<file path="config.mk">
export PLATFORM = ihp-sg13g2
export DESIGN_NAME = inv_butterfly_ser
export DESIGN_NICKNAME = d
export VERILOG_FILES = /design/src/rtl/inv_butterfly_ser.sv
export SDC_FILE = /design/constraint.sdc
export NUM_CORES = 1
export LEC_CHECK = 0
export BUFFER_PORTS_ARGS = -buffer_cell sg13g2_buf_2
export CORE_MARGIN = 20
export CORE_UTILIZATION = 38
export CTS_CLUSTER_SIZE = 4
export DETAILED_ROUTE_END_ITERATION = 7
export SLEW_MARGIN = 20
export SYNTH_ARGS = -nofsm -noshare
export SYNTH_HDL_FRONTEND = slang
export SYNTH_SLANG_ARGS = --single-unit
</file>
<file path="constraint.sdc">
create_clock -name clk -period 2.8 [get_ports clk]
set_input_delay 0.42 -clock clk [delete_from_list [all_inputs] [get_ports clk]]
set_output_delay 0.42 -clock clk [all_outputs]
set_load 0.005 [all_outputs]
</file>
<file path="src/rtl/inv_butterfly_ser.sv">
// Serial inverse radix-2 butterfly: y1,y2 in -> a=(y1+y2)>>>1, b=(y1-y2)>>>1 out, per component.
// a valid the cycle after y2 is taken, b after a is taken; input stalls while results are pending, outputs hold under backpressure.
module inv_butterfly_ser #(
    parameter int n = 16
) (
    input  logic         clk,
    input  logic         rst_n,
    input  logic [n-1:0] in_data,
    input  logic         in_valid,
    output logic         in_ready,
    output logic [n-1:0] out_data,
    output logic         out_valid,
    input  logic         out_ready,
    output logic         out_last,
    output logic         inexact
);
    localparam int H = n / 2;

    typedef enum logic [1:0] {S_Y1, S_Y2, S_OUT_A, S_OUT_B} state_t;

    state_t       state_q, state_d;
    logic [n-1:0] y1_q, y1_d;
    logic [n-1:0] a_q, a_d;
    logic [n-1:0] b_q, b_d;
    logic         inexact_q, inexact_d;

    logic signed [H:0] y1_re, y1_im, y2_re, y2_im;
    logic signed [H:0] a_re, a_im, b_re, b_im;
    logic              in_fire, out_fire;

    // One guard bit is enough: sums and differences of two H-bit values fit in H+1 bits.
    assign y1_re = {y1_q[n-1], y1_q[n-1:H]};
    assign y1_im = {y1_q[H-1], y1_q[H-1:0]};
    assign y2_re = {in_data[n-1], in_data[n-1:H]};
    assign y2_im = {in_data[H-1], in_data[H-1:0]};

    assign a_re = y1_re + y2_re;
    assign a_im = y1_im + y2_im;
    assign b_re = y1_re - y2_re;
    assign b_im = y1_im - y2_im;

    assign in_ready  = (state_q == S_Y1) || (state_q == S_Y2);
    assign out_valid = (state_q == S_OUT_A) || (state_q == S_OUT_B);
    assign out_last  = (state_q == S_OUT_B);
    assign out_data  = out_last ? b_q : a_q;
    assign inexact   = inexact_q;

    assign in_fire  = in_valid && in_ready;
    assign out_fire = out_valid && out_ready;

    always_comb begin
        state_d   = state_q;
        y1_d      = y1_q;
        a_d       = a_q;
        b_d       = b_q;
        inexact_d = inexact_q;
        case (state_q)
            S_Y1: begin
                if (in_fire) begin
                    y1_d    = in_data;
                    state_d = S_Y2;
                end
            end
            S_Y2: begin
                if (in_fire) begin
                    // Dropping bit 0 of each result is the floor halving.
                    a_d       = {a_re[H:1], a_im[H:1]};
                    b_d       = {b_re[H:1], b_im[H:1]};
                    inexact_d = inexact_q | a_re[0] | a_im[0] | b_re[0] | b_im[0];
                    state_d   = S_OUT_A;
                end
            end
            S_OUT_A: begin
                if (out_fire) state_d = S_OUT_B;
            end
            S_OUT_B: begin
                if (out_fire) state_d = S_Y1;
            end
            default: state_d = S_Y1;
        endcase
    end

    always_ff @(posedge clk or negedge rst_n) begin
        if (!rst_n) begin
            state_q   <= S_Y1;
            y1_q      <= '0;
            a_q       <= '0;
            b_q       <= '0;
            inexact_q <= 1'b0;
        end else begin
            state_q   <= state_d;
            y1_q      <= y1_d;
            a_q       <= a_d;
            b_q       <= b_d;
            inexact_q <= inexact_d;
        end
    end
endmodule

</file>
# Word-level counts from Yosys, hierarchy flattened
# Cells that the tools add are included.
# classes
n_addsub	4
eq_ne	7
mux	6
bitwise_logic	4
n_reduce_logical	8
# op_table
cell	count
$add A8 B8 Y9	2
$sub A8 B8 Y9	2
$mux W16	1
$mux W2	4
$pmux W2 S4	1
$ne A2 B2 Y1 const B	3
$eq A2 B2 Y1 const B	2
$or A1 B1 Y1	4
$reduce_and A2 Y1	2
$reduce_and A4 Y1	1
$eq A2 B1 Y1 const B	1
$logic_and A1 B1 Y1	2
$logic_not A2 Y1	1
$logic_or A1 B1 Y1	2
$ne A2 B1 Y1 const B	1
# word_totals
regBits	51
in_bits	20
out_inout_bits	20
word_cells	34

# Longest topological paths before layout
# Gate-level depths: netlist of the first run.
# depth
depth_word	5
ltp_mapped	7
mapped_depth_nobuf	7

# Least setup slack after synthesis of the first run
# No wires, ideal clock.
# synth_timing
path_kind	input port to flip-flop
from	input port in_data[0]
to	register b_q[5]
setup_ps	127
arrival_ps	1299
required_ps	2673
slack_ps	1374
path_stages	7
path_buffers	0
path_cell_list	nor2b_2 > a221oi_1 > nor4_1 > nor4_1 > nor2_1 > xnor2_1 > o21ai_1
# synth_via
elab_chain_len	1
# synth_rtl
item	line_no	rtl
start: declaration	8	input logic [n-1:0] in_data,
$sub A8 B8 Y9	40	assign b_im = y1_im - y2_im;
end signal: assignment	88	b_q <= '0;
end signal: assignment	94	b_q <= b_d;
end: declaration	24	logic [n-1:0] b_q, b_d;
# No other way between the ends.
# A chain may end at the register's enable or synchronous reset.

# Worst setup path in the final report of the first run
# layout_timing
from	register state_q[0]
to	output port out_data[1]
# layout_via
elab_chain_len	2
# layout_rtl
item	line_no	rtl
start: declaration	21	state_t state_q, state_d;
start signal: assignment	91	state_q <= state_d;
$eq A2 B2 Y1	44	assign out_last = (state_q == S_OUT_B);
$mux W16	45	assign out_data = out_last ? b_q : a_q;
end: declaration	11	output logic [n-1:0] out_data,
# No other way between the ends.

==> flow_metrics.py, run 1 <==
metrics = {
    "die": {
        "ioPinCount": 40,
        "num_rows": 32,
        "die_w_um": 164,
        "initial_core_util": 0.390,
        "die_area_sq_um": 26800,
        "tap_cells": 0,
        "die_h_um": 164,
        "core_sq_um": 14900,
    },
    "logic_synthesis": {
        "synth.top_cell.area_share": 0.429,
        "ys_warn_count": 1,
        "synthCells": 378,
        "synth_area_leaders": "dfrbpq_1 43%, mux2_1 8.4%, o21ai_1 7.8%",
        "yosysTopAreaCell": "dfrbpq_1",
        "yosysMostFrequentCell": "nand2_1",
        "synth_seq_area_share": 0.429,
        "ys.flop_type": "dfrbpq_1",
        "synth_common_cells": "61 x nand2_1, 51 x dfrbpq_1, 50 x o21ai_1",
        "syn-cell-area_sq_um": 5830,
        "synth_cell_types": 29,
        "synth-seq-cells": 51,
        "avgSynthCellArea_sq_um": 15.4,
        "postSynthNetCount": 398,
    },
    "job": {
        "max-cap-violations": 0,
    },
    "pwr": {
        "vdd_ir_drop_max_v": 0.00300,
        "p_per_area_nw_per_um2": 508,
        "seqPwrFrac": 0.507,
        "switchingPower_mw": 1.00,
        "p_comb_frac": 0.404,
        "leakagePower_nw": 557,
        "clockPowerShare": 0.089,
        "netSwitchingFraction": 0.310,
        "intPower_mw": 2.23,
    },
    "worst_setup_path": {
        "required_ns": 2.38,
        "cp_cell_sequence": "nand2_1 -> buf_1 -> mux2_1 -> buf_2",
        "r2r-start": "y1_q[1]$_DFFE_PN0P_",
        "timing.rr.end": "b_q[5]$_DFFE_PN0P_",
        "reg2regPathDepth": 7,
        "rrSetupSlack_ns": 1.37,
        "crit_path_top_delay_cell": "dfrbpq_1",
        "worst-setup-path-type": "reg -> out",
        "cp_max_fo": 8,
        "cp_slowest_stage_delay_ns": 0.25,
        "worstPathArrival_ns": 1.18,
        "startpoint_type": "flop",
        "end_kind": "primary output",
    },
    "clock_tree": {
        "postCtsSetupBuffers": 0,
        "clock_latency_ns": 0.23,
        "cts_root_buf": "buf_4",
        "hold_buffers": 0,
        "cts.clk_slew.worst_paths_ns": 0.05,
        "cts.sinks": 51,
        "clock_path_buffers": 2,
        "cts_buffers": 9,
        "cts_resized": 0,
        "htreeDepth": 3,
        "cts_tree": "built",
    },
    "placed_design": {
        "gp_congestion": 0.490,
        "place_area_sq_um": 6200,
        "dp_hpwl_mm": 8.14,
        "pre_cts_slack_ns": 1.08,
        "port_buffers": 39,
    },
    "finish": {
        "areaGrowthSynthToFinish_pct": 9.09,
        "drive_gt1_frac": 0.118,
        "final_area_sq_um": 6360,
        "post-route-util": 0.426,
        "nets": 457,
        "num_antenna_cells": 0,
    },
    "sta": {
        "finalMaxSlewViolations": 0,
        "drv_fanout": 0,
        "rsz0062_at_grt": "no",
        "min_period_ns": 1.60,
        "setup_violations": 0,
        "fin_skew_ns": 0.00385,
        "tns_ns": 0,
        "finalCritPeriodShare": 0.573,
        "slew_headroom": 0.889,
        "setup_slack_ns": 1.20,
        "tightest_slew_ns": 0.279,
        "max_freq_mhz": 624,
        "hold_violations": 0,
    },
    "worst_hold_path": {
        "holdCritStartpoint": "a_q[4]$_DFFE_PN0P_",
        "worstHoldPathType": "reg -> reg",
        "hold_depth": 2,
        "holdPathEnd": "a_q[4]$_DFFE_PN0P_",
    },
    "detailed_routing": {
        "wl_per_cell_um": 23.1,
        "first_pass_iters": 4,
        "num_vias": 2686,
        "totalWireLength_mm": 10.2,
        "drtAntennaViolNets": 0,
        "via_per_inst": 6.10,
        "drc": 0,
        "drtIter0Drc": 144,
    },
    "global_routing": {
        "overflow": 0,
        "gr-usage-all-layers": 0.0533,
        "grt_pass1_wl_mm": 16.5,
        "grt_pass1_vias": 2782,
        "antenna_found_initial": 0,
        "grt_max_degree": 9,
    },
    "status": {
        "outcome": "finished clean",
    },
}
-- flip-flops by register name, summed over array words and instances (netlist names) --
signal	cells
inexact	1
state_q	2
b_q	16
y1_q	16
a_q	16
-- routing by layer --
layer,GRT usage,wire length (um),vias to the layer above
Metal3,0.0842,4250,43
Metal4,0,292,0
Metal1,-,-,1449
Metal5,0,0,-
Metal2,0.135,5630,1194
-- power groups by stage --
stage               Clock (mW)  Sequential, mW  Combinational [mW]
floorplan                    0            1.60               0.993
global placement             0            1.64                1.29
detailed placement           0            1.65                1.31
CTS                      0.299            1.64                1.32
global route             0.327            1.67                1.47
finish                   0.289            1.64                1.30
-- worst max path at each step --
stage	startpoint	to	slack, ns	cells after the start
detailed placement	in_data[0]	b_q[5]$_DFFE_PN0P_	1.08	8
finish	state_q[0]$_DFFE_PN0P_	out_data[1]	1.20	4
CTS	state_q[0]$_DFFE_PN0P_	out_data[1]	1.12	4
floorplan	in_data[0]	b_q[5]$_DFFE_PN0P_	1.37	7
global route	state_q[0]$_DFFE_PN0P_	out_data[9]	1.02	4
global placement	in_data[0]	b_q[5]$_DFFE_PN0P_	1.16	8
-- cells in the final DEF (no fill, tap or decap), types with 2 or more instances in the layout --
cell type / n
a21o_1: 5
a21oi_1: 13
a221oi_1: 8
a22oi_1: 9
and2_1: 9
buf_1: 22
buf_2: 39
buf_4: 9
dfrbpq_1: 51
inv_1: 26
mux2_1: 27
nand2_1: 61
nand2b_1: 8
nand3_1: 10
nand3b_1: 4
nor2_1: 21
nor2b_1: 7
nor2b_2: 2
nor3_1: 7
nor4_1: 6
o21ai_1: 50
or2_1: 7
xnor2_1: 25
xor2_1: 9
-- worst max-delay path, delay by kind of cell, from the launching register on --
family	cells	cell delay, ns
flip-flops	1	0.25
AND/OR/NAND/NOR	1	0.19
buffers and inverters	2	0.33
multiplexers	1	0.19
-- logic make-up (layout without fill, tap and decap cells) --
logic type / after synthesis / count (layout) / synth area share
flip-flops: 51 / 51 / 0.429
XOR/XNOR: 34 / 34 / 0.0847
multiplexers: 28 / 28 / 0.0875
AO/OA/AOI/OAI: 85 / 85 / 0.146
AND/OR/NAND/NOR: 146 / 146 / 0.209
buffers and inverters: 34 / 96 / 0.0439
-- area by class of cell --
type	instances	area, sq um
clock buffer	9	131
clock inverter	5	27.2
fill	956	8570
inverter	21	114
multi-input combinational	293	3070
sequential	51	2500
timing repair buffer	61	513
-- stage by stage --
step | instances | power (mW) | hold WS, ns
6_report | 440 | 3.23 | 0.287
5_1_grt | 440 | 3.46 | 0.305
4_1_cts | 440 | 3.26 | 0.289
3_5_place_dp | 426 | 2.96 | 0.276
3_3_place_gp | 426 | 2.94 | 0.272
2_1_floorplan | 378 | 2.59 | 0.262
No activity file was read; power rests on OpenSTA's default activity.
==> run 2, diff against run 1 <==
Clock period 2.8 ns to 1.39 ns, I/O delays scaled along.
==> flow_metrics.py, run 2 (same netlist as run 1, synthesis figures left out) <==
metrics = {
    "clock_tree": {
        "cts.clk_slew.worst_paths_ns": 0.05,
        "clock_path_buffers": 2,
        "htreeDepth": 3,
        "clock_latency_ns": 0.24,
        "cts_tree": "built",
        "cts_buffers": 9,
        "cts_root_buf": "buf_4",
        "cts.sinks": 51,
        "hold_buffers": 0,
    },
    "pwr": {
        "leakagePower_nw": 548,
        "p_per_area_nw_per_um2": 1010,
        "vdd_ir_drop_max_v": 0.00828,
    },
    "sta": {
        "tightest_slew_ns": 0.237,
        "hold_violations": 0,
        "fin_skew_ns": 0.00531,
        "finalMaxSlewViolations": 0,
        "finalCritPeriodShare": 0.946,
        "tns_ns": 0,
        "max_freq_mhz": 760,
        "min_period_ns": 1.32,
        "drv_fanout": 0,
        "setup_violations": 0,
        "rsz0062_at_grt": "yes",
        "whs_ns": 0.173,
        "slew_headroom": 0.905,
    },
    "finish": {
        "layout_commonest_cell": "nand2_1",
        "nets": 480,
        "num_antenna_cells": 0,
        "final_area_sq_um": 6640,
        "post-route-util": 0.445,
        "top_regs": "a_q: 16 flops, b_q: 16 flops, y1_q: 16 flops",
        "areaGrowthSynthToFinish_pct": 14.0,
        "finalNonFillerCells": 463,
        "layout_common_cells": "60 x nand2_1, 50 x o21ai_1, 49 x dfrbpq_1, 48 x buf_2, 32 x buf_1",
        "drive_gt1_frac": 0.164,
    },
    "die": {
        "die_h_um": 164,
        "core_sq_um": 14900,
        "tap_cells": 0,
        "num_rows": 32,
        "die_w_um": 164,
        "ioPinCount": 40,
        "die_area_sq_um": 26800,
        "initial_core_util": 0.390,
    },
    "placed_design": {
        "gp_congestion": 0.490,
        "place_area_sq_um": 6380,
        "dp_hpwl_mm": 8.29,
        "port_buffers": 39,
        "placedCellCount": 445,
    },
    "detailed_routing": {
        "first_pass_iters": 4,
        "totalWireLength_mm": 10.6,
        "drtAntennaViolNets": 0,
        "drtIter0Drc": 112,
        "drc": 0,
        "via_per_inst": 6.01,
        "wl_per_cell_um": 22.9,
        "num_vias": 2783,
    },
    "worst_setup_path": {
        "worstPathArrival_ns": 1.42,
        "required_ns": 1.50,
        "startpoint_type": "flop",
        "cp_max_fo": 4,
        "end_kind": "flop",
        "worst-setup-path-type": "reg -> reg",
    },
    "global_routing": {
        "overflow": 0,
        "grt_pass1_wl_mm": 17.1,
        "gr-usage-all-layers": 0.0553,
        "grt_max_degree": 9,
        "antenna_found_initial": 0,
        "grt_pass1_vias": 2811,
    },
    "job": {
        "max-cap-violations": 0,
    },
    "status": {
        "outcome": "finished clean",
    },
    "worst_hold_path": {
        "worstHoldPathType": "in -> reg",
    },
}
run 2: critical path: stages, from the launching register on:
cell and delay, ns:
dfrbpq_1 0.19, buf_1 0.09, a22oi_1 0.12, o21ai_1 0.11, o21ai_1 0.08, a221oi_1 0.11, nand3b_1 0.22, mux2_1 0.18
nand4_1 0.09
run 2: worst paths after layout:
path	start	endpoint	slack [ns]	cells past startpoint
max in group asynchronous	rst_n	b_q[15]$_DFFE_PN0P_	0.78	3
min reg2reg	b_q[2]$_DFFE_PN0P_	b_q[2]$_DFFE_PN0P_	0.29	2
min	in_data[1]	y1_q[1]$_DFFE_PN0P_	0.17	3
max	y1_q[0]$_DFFE_PN0P_	a_q[6]$_DFFE_PN0P_	0.07	8
min in group asynchronous	rst_n	b_q[12]$_DFFE_PN0P_	0.23	1
max reg2reg	y1_q[0]$_DFFE_PN0P_	a_q[6]$_DFFE_PN0P_	0.07	8
run 2: routing by layer:
layer	vias to the layer above	track usage	wire, um
Metal2	1246	0.149	6130
Metal1	1502	-	-
Metal5	-	0	0
Metal4	0	0	215
Metal3	35	0.0800	4250
run 2: power breakdown:
part           switching [mW]  internal, mW  total, mW
clock network           0.332         0.250      0.582
logic                    1.40          1.41       2.81
registers               0.352          2.95       3.30
run 2: stage by stage:
step	power [mW]	setup slack, ns
after floorplan	5.22	0.176
after global placement	6.01	-0.0390
after detailed placement	6.07	-0.0122
after CTS	6.68	0.00219
after global routing	7.17	-0.0201
final	6.69	0.0749
run 2: layout make-up:
class	instances	area (sq um)
fillers	925	8280
multi-input cells	293	3140
clock buffers	9	131
repair buffers	84	726
flip-flops and latches	51	2500
inverters	21	114
clock inverters	5	27.2
run 2: timing repair:
| item | in CTS | in global routing |
|---|---|---|
| gates resized for setup | 0 | 12 |
| setup buffers | 0 | 4 |
| hold endpoints to repair | 0 | 0 |
| setup endpoints to repair | 0 | 22 |
==> run 3, diff against run 2 <==
Settings changed: CORE_MARGIN 20 to 25.
==> flow_metrics.py, run 3 (same netlist as run 1, synthesis figures left out) <==
metrics = {
    "die": {
        "initial_core_util": 0.390,
        "ioPinCount": 40,
        "num_rows": 32,
        "die_h_um": 174,
        "tap_cells": 0,
        "die_area_sq_um": 30200,
        "die_w_um": 174,
        "core_sq_um": 14900,
    },
    "finish": {
        "layout_commonest_cell": "nand2_1",
        "nets": 486,
        "layout_common_cells": "61 x nand2_1, 51 x dfrbpq_1, 50 x o21ai_1, 50 x buf_2, 36 x buf_1",
        "top_regs": "a_q: 16 flops, b_q: 16 flops, y1_q: 16 flops",
        "areaGrowthSynthToFinish_pct": 14.9,
        "drive_gt1_frac": 0.162,
        "num_antenna_cells": 0,
        "post-route-util": 0.449,
    },
    "global_routing": {
        "gr-usage-all-layers": 0.0495,
        "overflow": 0,
        "grt_max_degree": 9,
        "grt_pass1_wl_mm": 17.7,
        "grt_pass1_vias": 2889,
        "antenna_found_initial": 0,
    },
    "sta": {
        "slew_headroom": 0.886,
        "rsz0062_at_grt": "yes",
        "min_period_ns": 1.31,
        "finalCritPeriodShare": 0.940,
        "max_freq_mhz": 765,
        "tightest_slew_ns": 0.286,
        "finalMaxSlewViolations": 0,
        "fin_skew_ns": 0.00590,
        "hold_violations": 0,
        "drv_fanout": 0,
        "setup_violations": 0,
    },
    "worst_setup_path": {
        "worst-setup-path-type": "reg -> reg",
        "worstPathArrival_ns": 1.41,
        "cp_max_fo": 4,
        "required_ns": 1.49,
        "startpoint_type": "flop",
        "end_kind": "flop",
    },
    "clock_tree": {
        "cts.clk_slew.worst_paths_ns": 0.05,
        "cts.sinks": 51,
        "cts_root_buf": "buf_4",
        "cts_buffers": 9,
        "clock_latency_ns": 0.24,
        "clock_path_buffers": 2,
        "htreeDepth": 3,
        "hold_buffers": 0,
        "cts_tree": "built",
    },
    "pwr": {
        "vdd_ir_drop_max_v": 0.00929,
        "leakagePower_nw": 538,
        "p_per_area_nw_per_um2": 1010,
        "power_mw": 6.78,
    },
    "detailed_routing": {
        "drtAntennaViolNets": 0,
        "drc": 0,
        "wl_per_cell_um": 23.7,
        "via_per_inst": 5.99,
        "drtIter0Drc": 133,
        "num_vias": 2811,
        "first_pass_iters": 4,
        "totalWireLength_mm": 11.1,
    },
    "job": {
        "max-cap-violations": 0,
    },
    "placed_design": {
        "dp_hpwl_mm": 8.72,
        "port_buffers": 39,
        "gp_congestion": 0.465,
    },
    "worst_hold_path": {
        "worstHoldPathType": "in -> reg",
    },
    "status": {
        "outcome": "finished clean",
    },
}
## run 3: stage by stage
stage / cells / setup TNS, ns / area (sq um) / hold WS, ns / setup slack [ns]
floorplan: 378 / 0 / 5830 / 0.262 / 0.176
global placement: 450 / 0 / 6420 / 0.271 / 0.0239
detailed placement: 450 / -0.0171 / 6420 / 0.274 / -0.0171
CTS: 464 / 0 / 6580 / 0.156 / 0.0341
global route: 469 / -0.0336 / 6700 / 0.162 / -0.0336
finish: 469 / 0 / 6700 / 0.165 / 0.0835
## run 3: worst paths after layout
| kind | from | end | slack (ns) | cells past startpoint |
|---|---|---|---|---|
| max reg2reg | y1_q[1]$_DFFE_PN0P_ | b_q[7]$_DFFE_PN0P_ | 0.08 | 9 |
| max | y1_q[1]$_DFFE_PN0P_ | b_q[7]$_DFFE_PN0P_ | 0.08 | 9 |
| min reg2reg | a_q[8]$_DFFE_PN0P_ | a_q[8]$_DFFE_PN0P_ | 0.29 | 2 |
| min | in_data[9] | y1_q[9]$_DFFE_PN0P_ | 0.16 | 3 |
| min in group asynchronous | rst_n | y1_q[14]$_DFFE_PN0P_ | 0.21 | 1 |
| max in group asynchronous | rst_n | a_q[11]$_DFFE_PN0P_ | 0.77 | 3 |
## run 3: worst max-delay path, cell delays in order (launching register included)
cell,delay [ns]
dfrbpq_1,0.21
inv_1,0.08
a221oi_1,0.08
buf_2,0.11
nor4_2,0.14
buf_1,0.11
nor3_2,0.05
a221oi_1,0.21
nor4_1,0.10
a221oi_1,0.09
## run 3: area by class of cell
class                           instances  area [sq um]
Fill cell                             950          8220
Multi-Input combinational cell        293          3130
Inverter                               21           116
Clock inverter                          5          27.2
Clock buffer                            9           131
Sequential cell                        51          2500
Timing Repair Buffer                   90           791
## run 3: power by group
part / internal (mW) / switching [mW] / total [mW]
sequential: 2.94 / 0.348 / 3.29
combinational: 1.45 / 1.45 / 2.90
clock: 0.250 / 0.335 / 0.585
## run 3: repair_timing
| action | in CTS | in global routing |
|---|---|---|
| setup endpoints to repair | 0 | 15 |
| gates resized for setup | 0 | 11 |
| setup buffers | 0 | 5 |
## run 3: layer usage
| metal | wire [um] | vias up | global-route usage |
|---|---|---|---|
| Metal1 | - | 1523 | - |
| Metal2 | 6330 | 1244 | 0.132 |
| Metal3 | 4580 | 44 | 0.0727 |
| Metal4 | 231 | 0 | 0 |
| Metal5 | 0 | - | 0 |
